$ cat src/rtl/fifo_ctrl.sv
// fifo_ctrl: synchronous FIFO controller for an external dual-port RAM
// (one synchronous write port, one asynchronous read port).
// Owns the pointers, occupancy count, status flags and flush, and exposes
// valid/ready push and pop interfaces.
// Optional feature macro: FIFO_CTRL_HIGH_WATER_EN adds o_high_water, the peak
// occupancy seen since reset.
module fifo_ctrl #(
    parameter int unsigned DATA_WIDTH  = 8,
    parameter int unsigned DEPTH       = 8,
    parameter int unsigned ALMOST_FULL = 6
) (
    input  logic                       clk,
    input  logic                       rst,
    input  logic                       i_flush,
    input  logic                       i_push_valid,
    output logic                       o_push_ready,
    input  logic [DATA_WIDTH-1:0]      i_push_data,
    output logic                       o_pop_valid,
    input  logic                       i_pop_ready,
    output logic [DATA_WIDTH-1:0]      o_pop_data,
    output logic                       o_ram_wr_en,
    output logic [$clog2(DEPTH)-1:0]   o_ram_wr_addr,
    output logic [DATA_WIDTH-1:0]      o_ram_wr_data,
    output logic                       o_ram_rd_en,
    output logic [$clog2(DEPTH)-1:0]   o_ram_rd_addr,
    input  logic [DATA_WIDTH-1:0]      i_ram_rd_data,
    output logic [$clog2(DEPTH):0]     o_count,
    output logic                       o_full,
    output logic                       o_empty,
    output logic                       o_almost_full
`ifdef FIFO_CTRL_HIGH_WATER_EN
    ,
    output logic [$clog2(DEPTH):0]     o_high_water
`endif
);

    localparam int unsigned AW = $clog2(DEPTH);
    localparam int unsigned CW = AW + 1;

    logic [CW-1:0] wr_ptr_q, wr_ptr_d;
    logic [CW-1:0] rd_ptr_q, rd_ptr_d;
    logic [CW-1:0] count_c;
    logic          full_c;
    logic          empty_c;
    logic          push_ready_c;
    logic          pop_valid_c;
    logic          push_fire_c;
    logic          pop_fire_c;

    // Status derived from registered pointers only (extra pointer MSB tells full from empty)
    always_comb begin
        count_c = wr_ptr_q - rd_ptr_q;
        empty_c = (wr_ptr_q == rd_ptr_q);
        full_c  = (wr_ptr_q[CW-1] != rd_ptr_q[CW-1]) &&
                  (wr_ptr_q[AW-1:0] == rd_ptr_q[AW-1:0]);
    end

    // Handshakes; flush blocks both sides for the cycle it is asserted
    always_comb begin
        push_ready_c = !full_c && !i_flush;
        pop_valid_c  = !empty_c && !i_flush;
        push_fire_c  = i_push_valid && push_ready_c;
        pop_fire_c   = pop_valid_c && i_pop_ready;
    end

    // Next-state pointers; flush wins over push and pop
    always_comb begin
        wr_ptr_d = wr_ptr_q;
        rd_ptr_d = rd_ptr_q;
        if (i_flush) begin
            wr_ptr_d = '0;
            rd_ptr_d = '0;
        end else begin
            if (push_fire_c) begin
                wr_ptr_d = wr_ptr_q + CW'(1);
            end
            if (pop_fire_c) begin
                rd_ptr_d = rd_ptr_q + CW'(1);
            end
        end
    end

    // Pointer registers
    always_ff @(posedge clk or posedge rst) begin
        if (rst) begin
            wr_ptr_q <= '0;
            rd_ptr_q <= '0;
        end else begin
            wr_ptr_q <= wr_ptr_d;
            rd_ptr_q <= rd_ptr_d;
        end
    end

    assign o_push_ready  = push_ready_c;
    assign o_pop_valid   = pop_valid_c;
    assign o_pop_data    = pop_valid_c ? i_ram_rd_data : '0;
    assign o_ram_wr_en   = push_fire_c;
    assign o_ram_wr_addr = wr_ptr_q[AW-1:0];
    assign o_ram_wr_data = i_push_data;
    assign o_ram_rd_en   = pop_valid_c;
    assign o_ram_rd_addr = rd_ptr_q[AW-1:0];
    assign o_count       = count_c;
    assign o_full        = full_c;
    assign o_empty       = empty_c;
    assign o_almost_full = (count_c >= CW'(ALMOST_FULL));

`ifdef FIFO_CTRL_HIGH_WATER_EN
    logic [CW-1:0] high_water_q, high_water_d;
    logic [CW-1:0] count_d;

    // Peak tracker looks at the upcoming count; flush does not clear it
    always_comb begin
        count_d      = wr_ptr_d - rd_ptr_d;
        high_water_d = (count_d > high_water_q) ? count_d : high_water_q;
    end

    // High-water register, cleared by reset only
    always_ff @(posedge clk or posedge rst) begin
        if (rst) begin
            high_water_q <= '0;
        end else begin
            high_water_q <= high_water_d;
        end
    end

    assign o_high_water = high_water_q;
`endif

    // A stalled push must hold its payload until accepted or withdrawn
    push_data_stable_a: assert property (
        @(posedge clk) disable iff (rst)
        (i_push_valid && !o_push_ready) |=> (!i_push_valid || $stable(i_push_data))
    );

endmodule

$ cat config.mk
export PLATFORM = asap7
export DESIGN_NAME = fifo_ctrl
export DESIGN_NICKNAME = d
export VERILOG_FILES = /design/src/rtl/fifo_ctrl.sv
export SDC_FILE = /design/constraint.sdc
export NUM_CORES = 1
export LEC_CHECK = 0
export ABC_CLOCK_PERIOD_IN_PS = 500
export BUFFER_PORTS_ARGS = -buffer_cell BUFx2_ASAP7_75t_R
export CAP_MARGIN = 20
export CORE_MARGIN = 2.5
export CORE_UTILIZATION = 46
export CORNER = TC
export CTS_CLUSTER_DIAMETER = 15
export CTS_CLUSTER_SIZE = 28
export DETAILED_ROUTE_END_ITERATION = 7
export PLACE_DENSITY = 0.95
export REMOVE_ABC_BUFFERS = 1
export SLEW_MARGIN = 20
export SYNTH_ARGS = -nofsm -noshare
export SYNTH_HDL_FRONTEND = slang
export SYNTH_SLANG_ARGS = --single-unit
$ cat constraint.sdc
# times in ps, capacitances in fF
create_clock -name clk -period 500 [get_ports clk]
set_clock_uncertainty 15 [all_clocks]
set_input_delay 75 -clock clk [delete_from_list [all_inputs] [get_ports clk]]
set_output_delay 75 -clock clk [all_outputs]
set_load 1 [all_outputs]
==> results of run 1 <==
sequential cells by signal, summed over array words and instances (netlist names):
name and count:
rd_ptr_q 4, wr_ptr_q 4
layer usage:
| metal | wire (um) | track usage |
|---|---|---|
| M2 | 107 | 0.06767 |
| M3 | 106 | 0.05829 |
| M4 | 42 | 0.02583 |
| M5 | 17 | 0.01263 |
| M6 | 3 | 0.006313 |
| M7 | 0 | 0 |
per-stage QoR:
step                hold WS (ps)  power [mW]
detailed placement         61.00     0.04620
global placement           60.53     0.04573
CTS                        34.57     0.05801
global route               35.13     0.05991
finish                     33.66     0.05725
floorplan                  55.58     0.03344
synthesized netlist by cell type (all sizes together):
cell type  number
FA              2
OAI21           5
OR3             4
NOR2            2
XNOR2           5
TIEHI           1
AO32            1
OR4             3
DFFASRHQN       8
OA211           4
AND2           10
INV            13
BUF            17
AND3            5
AO21            3
XOR2            2
AND4            1
NAND2           1
kinds of logic (layout without fill, tap and decap cells):
kind of cell,count (synthesis),after routing,synth area share
XOR/XNOR,7,7,0.1094
buffers and inverters,30,53,0.1823
AO/OA/AOI/OAI,13,13,0.1388
other,1,8,0.004208
flip-flops,8,8,0.2917
adder cells (fa/ha/maj),2,2,0.03927
AND/OR/NAND/NOR,26,26,0.2342
worst reg2reg max path, delay by kind of cell (launching register included):
kind | cells | stage delay, ps
xor gates and xnor gates | 1 | 41
DFF | 1 | 88
and+or+nand+nor | 3 | 122
final timing paths:
| check | start | to | slack (ps) | cells after the start |
|---|---|---|---|---|
| setup / recovery | wr_ptr_q[1]$_DFFE_PP0P_ | o_pop_data[1] | 88 | 5 |
| hold / removal | rst | wr_ptr_q[3]$_DFFE_PP0P_ | 34 | 2 |
| setup reg to reg | wr_ptr_q[1]$_DFFE_PP0P_ | rd_ptr_q[3]$_DFFE_PP0P_ | 214 | 4 |
| max in group asynchronous | rst | rd_ptr_q[1]$_DFFE_PP0P_ | 419 | 2 |
| min in group clk | wr_ptr_q[3]$_DFFE_PP0P_ | wr_ptr_q[3]$_DFFE_PP0P_ | 60 | 2 |
| hold reg to reg | wr_ptr_q[3]$_DFFE_PP0P_ | wr_ptr_q[3]$_DFFE_PP0P_ | 60 | 2 |
power groups by stage:
stage | combinational [mW] | sequential (mW) | clock [mW]
after floorplan | 0.0186 | 0.0149 | 0
after global placement | 0.0307 | 0.0150 | 0
after detailed placement | 0.0311 | 0.0151 | 0
after CTS | 0.0311 | 0.0149 | 0.0120
after global routing | 0.0323 | 0.0150 | 0.0127
final | 0.0305 | 0.0149 | 0.0119
final cells by class:
type                       instances  area [um2]
clock buffer                       3      0.2187
fill                             123       7.013
inverter                          13      0.6269
multi-input combinational         48       5.424
sequential                         8       3.033
tap                               32      0.9331
tie                                8      0.3499
timing repair buffer              37       2.697
==> flow_summary.yaml, run 1 <==
synthesis:
  ys_types: 24
  ys_ff_latch: 8
  synth_top_area_share: 0.2917
  synth.yosys.seq_area_share: 0.2917
  avgSynthCellArea_um2: 0.1195
  synth_area_leaders: "DFFASRHQNx1 29%, BUFx2 11%, AND2x2 8.4%"
  yosysWarnings: 1
  synth_cells: 87
  syn_area_um2: 10.40
  yosys.area.top_type: "DFFASRHQNx1"
drt:
  wl_per_cell_um: 1.852
  drt_first_pass_iters: 2
  num_vias: 800
  ant_nets: 0
  totalWireLength_um: 276
  first_iter_violations: 14
  via_per_inst: 5.369
  route.detailed.drc: 0
cells_and_area:
  final_cell_mix: "40 x BUFx2, 11 x INVx1, 10 x AND2x2, 8 x DFFASRHQNx1, 8 x TIEHIx1"
  final_cells: 149
  fin_area_um2: 13.28
  syn2layout_area_growth_pct: 27.76
  nets: 142
  final_common_cell: "BUFx2"
  diodes: 0
  fin_util: 0.6545
  drive_above_1_share: 0.5726
setup_path:
  crit_path_cell_trace: "XNOR2x2, AND4x1, NOR2x2, AND2x2, BUFx2"
  start_kind: "flop"
  crit_family: "simple AND/OR/NAND/NOR gates"
  crit_path_max_incr_delay_ps: 88
  cp-end-kind: "output port"
  cp_max_fo: 10
  critPathBufInv: 1
  crit_required_ps: 410
  path_class: "flop to output port"
  cp_slowest_cell: "DFFASRHQNx1"
  arrival_ps: 322
cts:
  cts_tree: "built"
  cts_resized: 0
  cts_hold_buf: 0
  clock-sinks: 8
  cts_setup_buffers: 0
  cts_buffers: 3
  clk_latency_ps: 37
  cts_root_buf: "BUFx2"
  cts.reportedPaths.clkPinSlew_ps: 15
  cts_buffer_depth: 2
  cts.htree.levels: 1
placed_design:
  post-place-ws_ps: 128.6
  place_congestion: 0.4926
  dpl.hpwl_um: 253.5
  placed_area_um2: 13.06
  dp.cells: 146
  io_buffers: 37
floorplanning:
  io-pin-count: 54
  die_width_um: 9.753
  rows: 16
  design.core.area_um2: 20.30
  die_area_um2: 95.12
  die_y_um: 9.753
  start_util: 0.5122
timing:
  slew_violations: 0
  rsz0062_at_grt: "no"
  worst_pin_slew_ps: 93.42
  setup_viol: 0
  setup_ws_ps: 87.95
  slew_headroom: 0.7081
  max_clock_freq_ghz: 2.427
  setup_tns_ps: 0
  period_needed_ps: 412.1
  final_hold_viol_count: 0
  fin_crit_sh: 0.8241
hold_path:
  min_path_type: "primary input to asynchronous set/reset pin"
grt:
  grt_pass1_wl_um: 420
  grt_usage: 0.03413
  grt_max_degree: 11
  grt_pass1_vias: 784
  grt_overflow_total: 0
power:
  p_leak_nw: 10.91
  power_frac_comb: 0.532
  p_clk_frac: 0.208
  powerDensity_nw_per_um2: 4310
  intPower_mw: 0.03433
  pwr-share-seq: 0.260
  power.share.switching: 0.4001
  p_sw_mw: 0.02291
  irDropWorstVdd_mv: 1.118
run_status:
  status: "finished clean"
job:
  drv_cap: 0
(Power assumes the default switching activity.)
==> run 2, diff against run 1 <==
--- a/config.mk
+++ b/config.mk
@@ -5,16 +5,16 @@
 export SDC_FILE = /design/constraint.sdc
 export NUM_CORES = 1
 export LEC_CHECK = 0
-export ABC_CLOCK_PERIOD_IN_PS = 500
+export ABC_CLOCK_PERIOD_IN_PS = 375
 export BUFFER_PORTS_ARGS = -buffer_cell BUFx2_ASAP7_75t_R
 export CAP_MARGIN = 20
 export CORE_MARGIN = 2.5
-export CORE_UTILIZATION = 46
+export CORE_UTILIZATION = 39
 export CORNER = TC
 export CTS_CLUSTER_DIAMETER = 15
 export CTS_CLUSTER_SIZE = 28
 export DETAILED_ROUTE_END_ITERATION = 7
-export PLACE_DENSITY = 0.95
+export PLACE_DENSITY = 0.88
 export REMOVE_ABC_BUFFERS = 1
 export SLEW_MARGIN = 20
 export SYNTH_ARGS = -nofsm -noshare
==> constraint.sdc (replaced) <==
# times in ps, capacitances in fF
create_clock -name clk -period 375 [get_ports clk]
set_clock_uncertainty 15 [all_clocks]
set_input_delay 56.25 -clock clk [delete_from_list [all_inputs] [get_ports clk]]
set_output_delay 56.25 -clock clk [all_outputs]
set_load 1 [all_outputs]
==> flow_summary.yaml, run 2 (synthesis gave the netlist of run 1 again) <==
run_status:
  status: "finished clean"
drt:
  via_per_inst: 5.436
  ant_nets: 0
  wl_per_cell_um: 1.897
  first_iter_violations: 28
  drt_first_pass_iters: 4
  num_vias: 848
  route.detailed.drc: 0
  totalWireLength_um: 296
cells_and_area:
  nets: 145
  diodes: 0
  ff_latch_area_um2: 3.033
  fillers: 123
  final_common_cell: "BUFx2"
  syn2layout_area_growth_pct: 31.41
  multi_input_area_um2: 5.424
  reg_top3: "rd_ptr_q x4, wr_ptr_q x4"
  drive_above_1_share: 0.5833
  final_cell_mix: "40 x BUFx2, 11 x INVx1, 10 x AND2x2, 8 x DFFASRHQNx1, 8 x TIEHIx1"
power:
  p_sw_mw: 0.03198
  p_leak_nw: 11.34
  power_frac_comb: 0.556
  power.share.switching: 0.4008
  powerDensity_nw_per_um2: 5840
  irDropWorstVdd_mv: 2.458
  intPower_mw: 0.04779
  p_clk_frac: 0.211
  pwr-share-seq: 0.234
grt:
  grt_overflow_total: 0
  grt_pass1_wl_um: 423
  grt_pass1_vias: 813
  grt_max_degree: 11
  grt_usage: 0.03317
cts:
  cts_tree: "built"
  cts_buffers: 3
  cts_resized: 0
  cts_root_buf: "BUFx2"
  clock-sinks: 8
  cts.htree.levels: 1
  cts_setup_buffers: 0
  cts.reportedPaths.clkPinSlew_ps: 16
  cts_hold_buf: 0
  clk_latency_ps: 38
  cts_buffer_depth: 2
job:
  drv_cap: 0
timing:
  setup_viol: 0
  worst_pin_slew_ps: 77.82
  fin_crit_sh: 0.9619
  rsz0062_at_grt: "no"
  slew_headroom: 0.7568
  setup_ws_ps: 14.29
  period_needed_ps: 360.7
  slew_violations: 0
  final_hold_viol_count: 0
  max_clock_freq_ghz: 2.772
  setup_tns_ps: 0
floorplanning:
  start_util: 0.4214
  die_y_um: 10.16
  die_width_um: 10.16
  design.core.area_um2: 24.67
  rows: 18
  die_area_um2: 103.3
  io-pin-count: 54
setup_path:
  crit_required_ps: 304
  start_kind: "flop"
  arrival_ps: 289
  cp_max_fo: 5
  cp-end-kind: "output port"
  r2r_cells: 5
  path_class: "flop to output port"
placed_design:
  place_congestion: 0.4767
  io_buffers: 37
  post-place-ws_ps: 54.58
  dpl.hpwl_um: 259.3
hold_path:
  min_path_type: "primary input to asynchronous set/reset pin"
==> run 2: cell type report <==
type                       instances  share of cell area
sequential                         8              0.2220
clock buffer                       3             0.01601
tap                               36             0.07684
inverter                          13             0.04589
timing repair buffer              40              0.2166
tie                                8             0.02561
multi-input combinational         48              0.3970
==> run 2: worst paths after layout <==
check                                        start                 endpoint  slack, ps
max                        wr_ptr_q[0]$_DFFE_PP0P_            o_almost_full         14
min                                            rst  rd_ptr_q[2]$_DFFE_PP0P_         15
max reg2reg                rd_ptr_q[2]$_DFFE_PP0P_  wr_ptr_q[0]$_DFFE_PP0P_         93
min reg2reg                rd_ptr_q[3]$_DFFE_PP0P_  rd_ptr_q[3]$_DFFE_PP0P_         61
max in group asynchronous                      rst  wr_ptr_q[1]$_DFFE_PP0P_        311
min in group clk                           i_flush  wr_ptr_q[1]$_DFFE_PP0P_         40
==> run 2: stage by stage <==
step	instance area (um2)	hold slack [ps]	std cells	util	total power [mW]
6_report	13.66	15.31	156	0.5538	0.07978
5_1_grt	13.66	16.62	156	0.5538	0.08363
4_1_cts	13.66	16.17	156	0.5538	0.08099
3_5_place_dp	13.44	59.40	153	0.5449	0.06426
3_3_place_gp	13.44	58.28	153	0.5449	0.06327
2_1_floorplan	9.433	36.83	77	-	0.04459
==> run 2: routing by layer <==
metal,wire length (um),up-vias,global-route usage
M7,0,-,0
M6,3,0,0.005974
M5,25,8,0.01974
M4,52,24,0.01873
M3,116,71,0.05706
M2,98,427,0.06522
M1,-,318,-
==> run 2: worst max-delay path, stage by stage, from the launching register on <==
cell and delay [ps]:
DFFASRHQNx1 77, AND2x2 33, FAx1 27, FAx1 51, INVx1 18, AO21x1 24
BUFx2 20
==> run 2: power by group through the flow <==
| stage | sequential (mW) | clock [mW] | combinational (mW) |
|---|---|---|---|
| 5_1_grt | 0.0188 | 0.0178 | 0.0471 |
| 3_5_place_dp | 0.0190 | 0 | 0.0452 |
| 4_1_cts | 0.0187 | 0.0170 | 0.0453 |
| 3_3_place_gp | 0.0190 | 0 | 0.0443 |
| 2_1_floorplan | 0.0198 | 0 | 0.0247 |
| 6_report | 0.0186 | 0.0168 | 0.0443 |
==> run 3, diff against run 2 <==
--- a/config.mk
+++ b/config.mk
@@ -14,6 +14,7 @@
 export CTS_CLUSTER_DIAMETER = 15
 export CTS_CLUSTER_SIZE = 28
 export DETAILED_ROUTE_END_ITERATION = 7
+export GPL_TIMING_DRIVEN = 0
 export PLACE_DENSITY = 0.88
 export REMOVE_ABC_BUFFERS = 1
 export SLEW_MARGIN = 20
==> constraint.sdc (replaced) <==
# times in ps, capacitances in fF
create_clock -name clk -period 375 [get_ports clk]
set_clock_uncertainty 15 [all_clocks]
set_input_delay 18.75 -clock clk [delete_from_list [all_inputs] [get_ports clk]]
set_output_delay 18.75 -clock clk [all_outputs]
set_load 1 [all_outputs]
==> flow_summary.yaml, run 3 (synthesis gave the netlist of run 1 again) <==
setup_path:
  start_kind: "flop"
  arrival_ps: 328
  r2r_cells: 4
  path_class: "flop to output port"
  cp-end-kind: "output port"
  crit_required_ps: 341
  cp_max_fo: 10
cts:
  cts_resized: 0
  cts_tree: "built"
  cts_buffers: 3
  clock-sinks: 8
  clk_latency_ps: 37
  cts.reportedPaths.clkPinSlew_ps: 15
  cts_buffer_depth: 2
  cts_hold_buf: 2
  cts_setup_buffers: 0
  cts_root_buf: "BUFx2"
  cts.htree.levels: 1
cells_and_area:
  fin_util: 0.5491
  drive_above_1_share: 0.5798
  final_common_cell: "BUFx2"
  diodes: 0
  nets: 144
  reg_top3: "rd_ptr_q x4, wr_ptr_q x4"
  final_cell_mix: "42 x BUFx2, 11 x INVx1, 10 x AND2x2, 8 x DFFASRHQNx1, 8 x TIEHIx1"
  syn2layout_area_growth_pct: 30.29
timing:
  final_hold_viol_count: 0
  setup_viol: 0
  setup_tns_ps: 0
  slew_headroom: 0.6860
  period_needed_ps: 362.1
  rsz0062_at_grt: "no"
  worst_pin_slew_ps: 100.5
  fin_crit_sh: 0.9657
  setup_ws_ps: 12.87
  max_clock_freq_ghz: 2.761
  slew_violations: 0
drt:
  drt_first_pass_iters: 2
  wl_per_cell_um: 1.897
  first_iter_violations: 7
  route.detailed.drc: 0
  ant_nets: 0
  totalWireLength_um: 294
  via_per_inst: 5.484
  num_vias: 850
hold_path:
  min_path_type: "primary input to flop"
  worstHoldPathCells: 3
power:
  powerDensity_nw_per_um2: 5710
  irDropWorstVdd_mv: 2.547
  p_leak_nw: 11.04
placed_design:
  place_congestion: 0.4441
  io_buffers: 37
  dpl.hpwl_um: 253
  post-place-ws_ps: 55.68
floorplanning:
  io-pin-count: 54
  start_util: 0.4214
  die_width_um: 10.16
  design.core.area_um2: 24.67
  die_area_um2: 103.3
  rows: 18
  die_y_um: 10.16
job:
  drv_cap: 0
grt:
  grt_usage: 0.03378
  grt_pass1_wl_um: 433
  grt_overflow_total: 0
  grt_pass1_vias: 807
  grt_max_degree: 11
run_status:
  status: "finished clean"
run 3: critical path: stages (launching register included):
cell	delay (ps)
DFFASRHQNx1	89
XNOR2x2	41
AND4x1	70
NOR2x2	38
AND2x2	30
BUFx2	20
run 3: where the power goes:
part / total, mW / switching (mW) / internal [mW]
registers: 0.0199 / 0.00284 / 0.0170
logic: 0.0409 / 0.0201 / 0.0208
clock network: 0.0165 / 0.00835 / 0.00818
total: 0.0773 / 0.0313 / 0.0460
run 3: layout make-up:
class	count	area, um2
clock buffers	3	0.2187
well taps	36	1.050
flip-flops and latches	8	3.033
repair buffers	39	2.843
inverters	13	0.6269
multi-input cells	48	5.424
tie cells	8	0.3499
fillers	135	11.12
run 3: path summary, 6_finish.rpt:
| kind | from | to | slack, ps |
|---|---|---|---|
| max reg2reg | wr_ptr_q[1]$_DFFE_PP0P_ | rd_ptr_q[3]$_DFFE_PP0P_ | 84 |
| max | wr_ptr_q[1]$_DFFE_PP0P_ | o_pop_data[5] | 13 |
| min in group asynchronous | rst | rd_ptr_q[2]$_DFFE_PP0P_ | 14 |
| min reg2reg | wr_ptr_q[3]$_DFFE_PP0P_ | wr_ptr_q[3]$_DFFE_PP0P_ | 61 |
| min | i_flush | wr_ptr_q[1]$_DFFE_PP0P_ | 3 |
| max in group asynchronous | rst | wr_ptr_q[0]$_DFFE_PP0P_ | 312 |
run 3: per-layer routing:
layer  share of wire  wire [um]  vias up  GRT usage
M2              0.35        104      435    0.07177
M1                 -          -      318          -
M6             0.010          3        0   0.005974
M3              0.40        119       64    0.05916
M7                 0          0        -          0
M5             0.082         24        8    0.01934
M4              0.14         42       25    0.01235
run 3: per-stage QoR:
stage | hold slack, ps | power, mW | cells | area [um2]
4_1_cts | 2.652 | 0.07837 | 155 | 13.54
3_3_place_gp | 19.99 | 0.06068 | 150 | 13.18
3_5_place_dp | 21.06 | 0.06170 | 150 | 13.18
2_1_floorplan | -0.6657 | 0.04459 | 77 | 9.433
5_1_grt | 3.374 | 0.08095 | 155 | 13.54
6_report | 3.039 | 0.07734 | 155 | 13.54
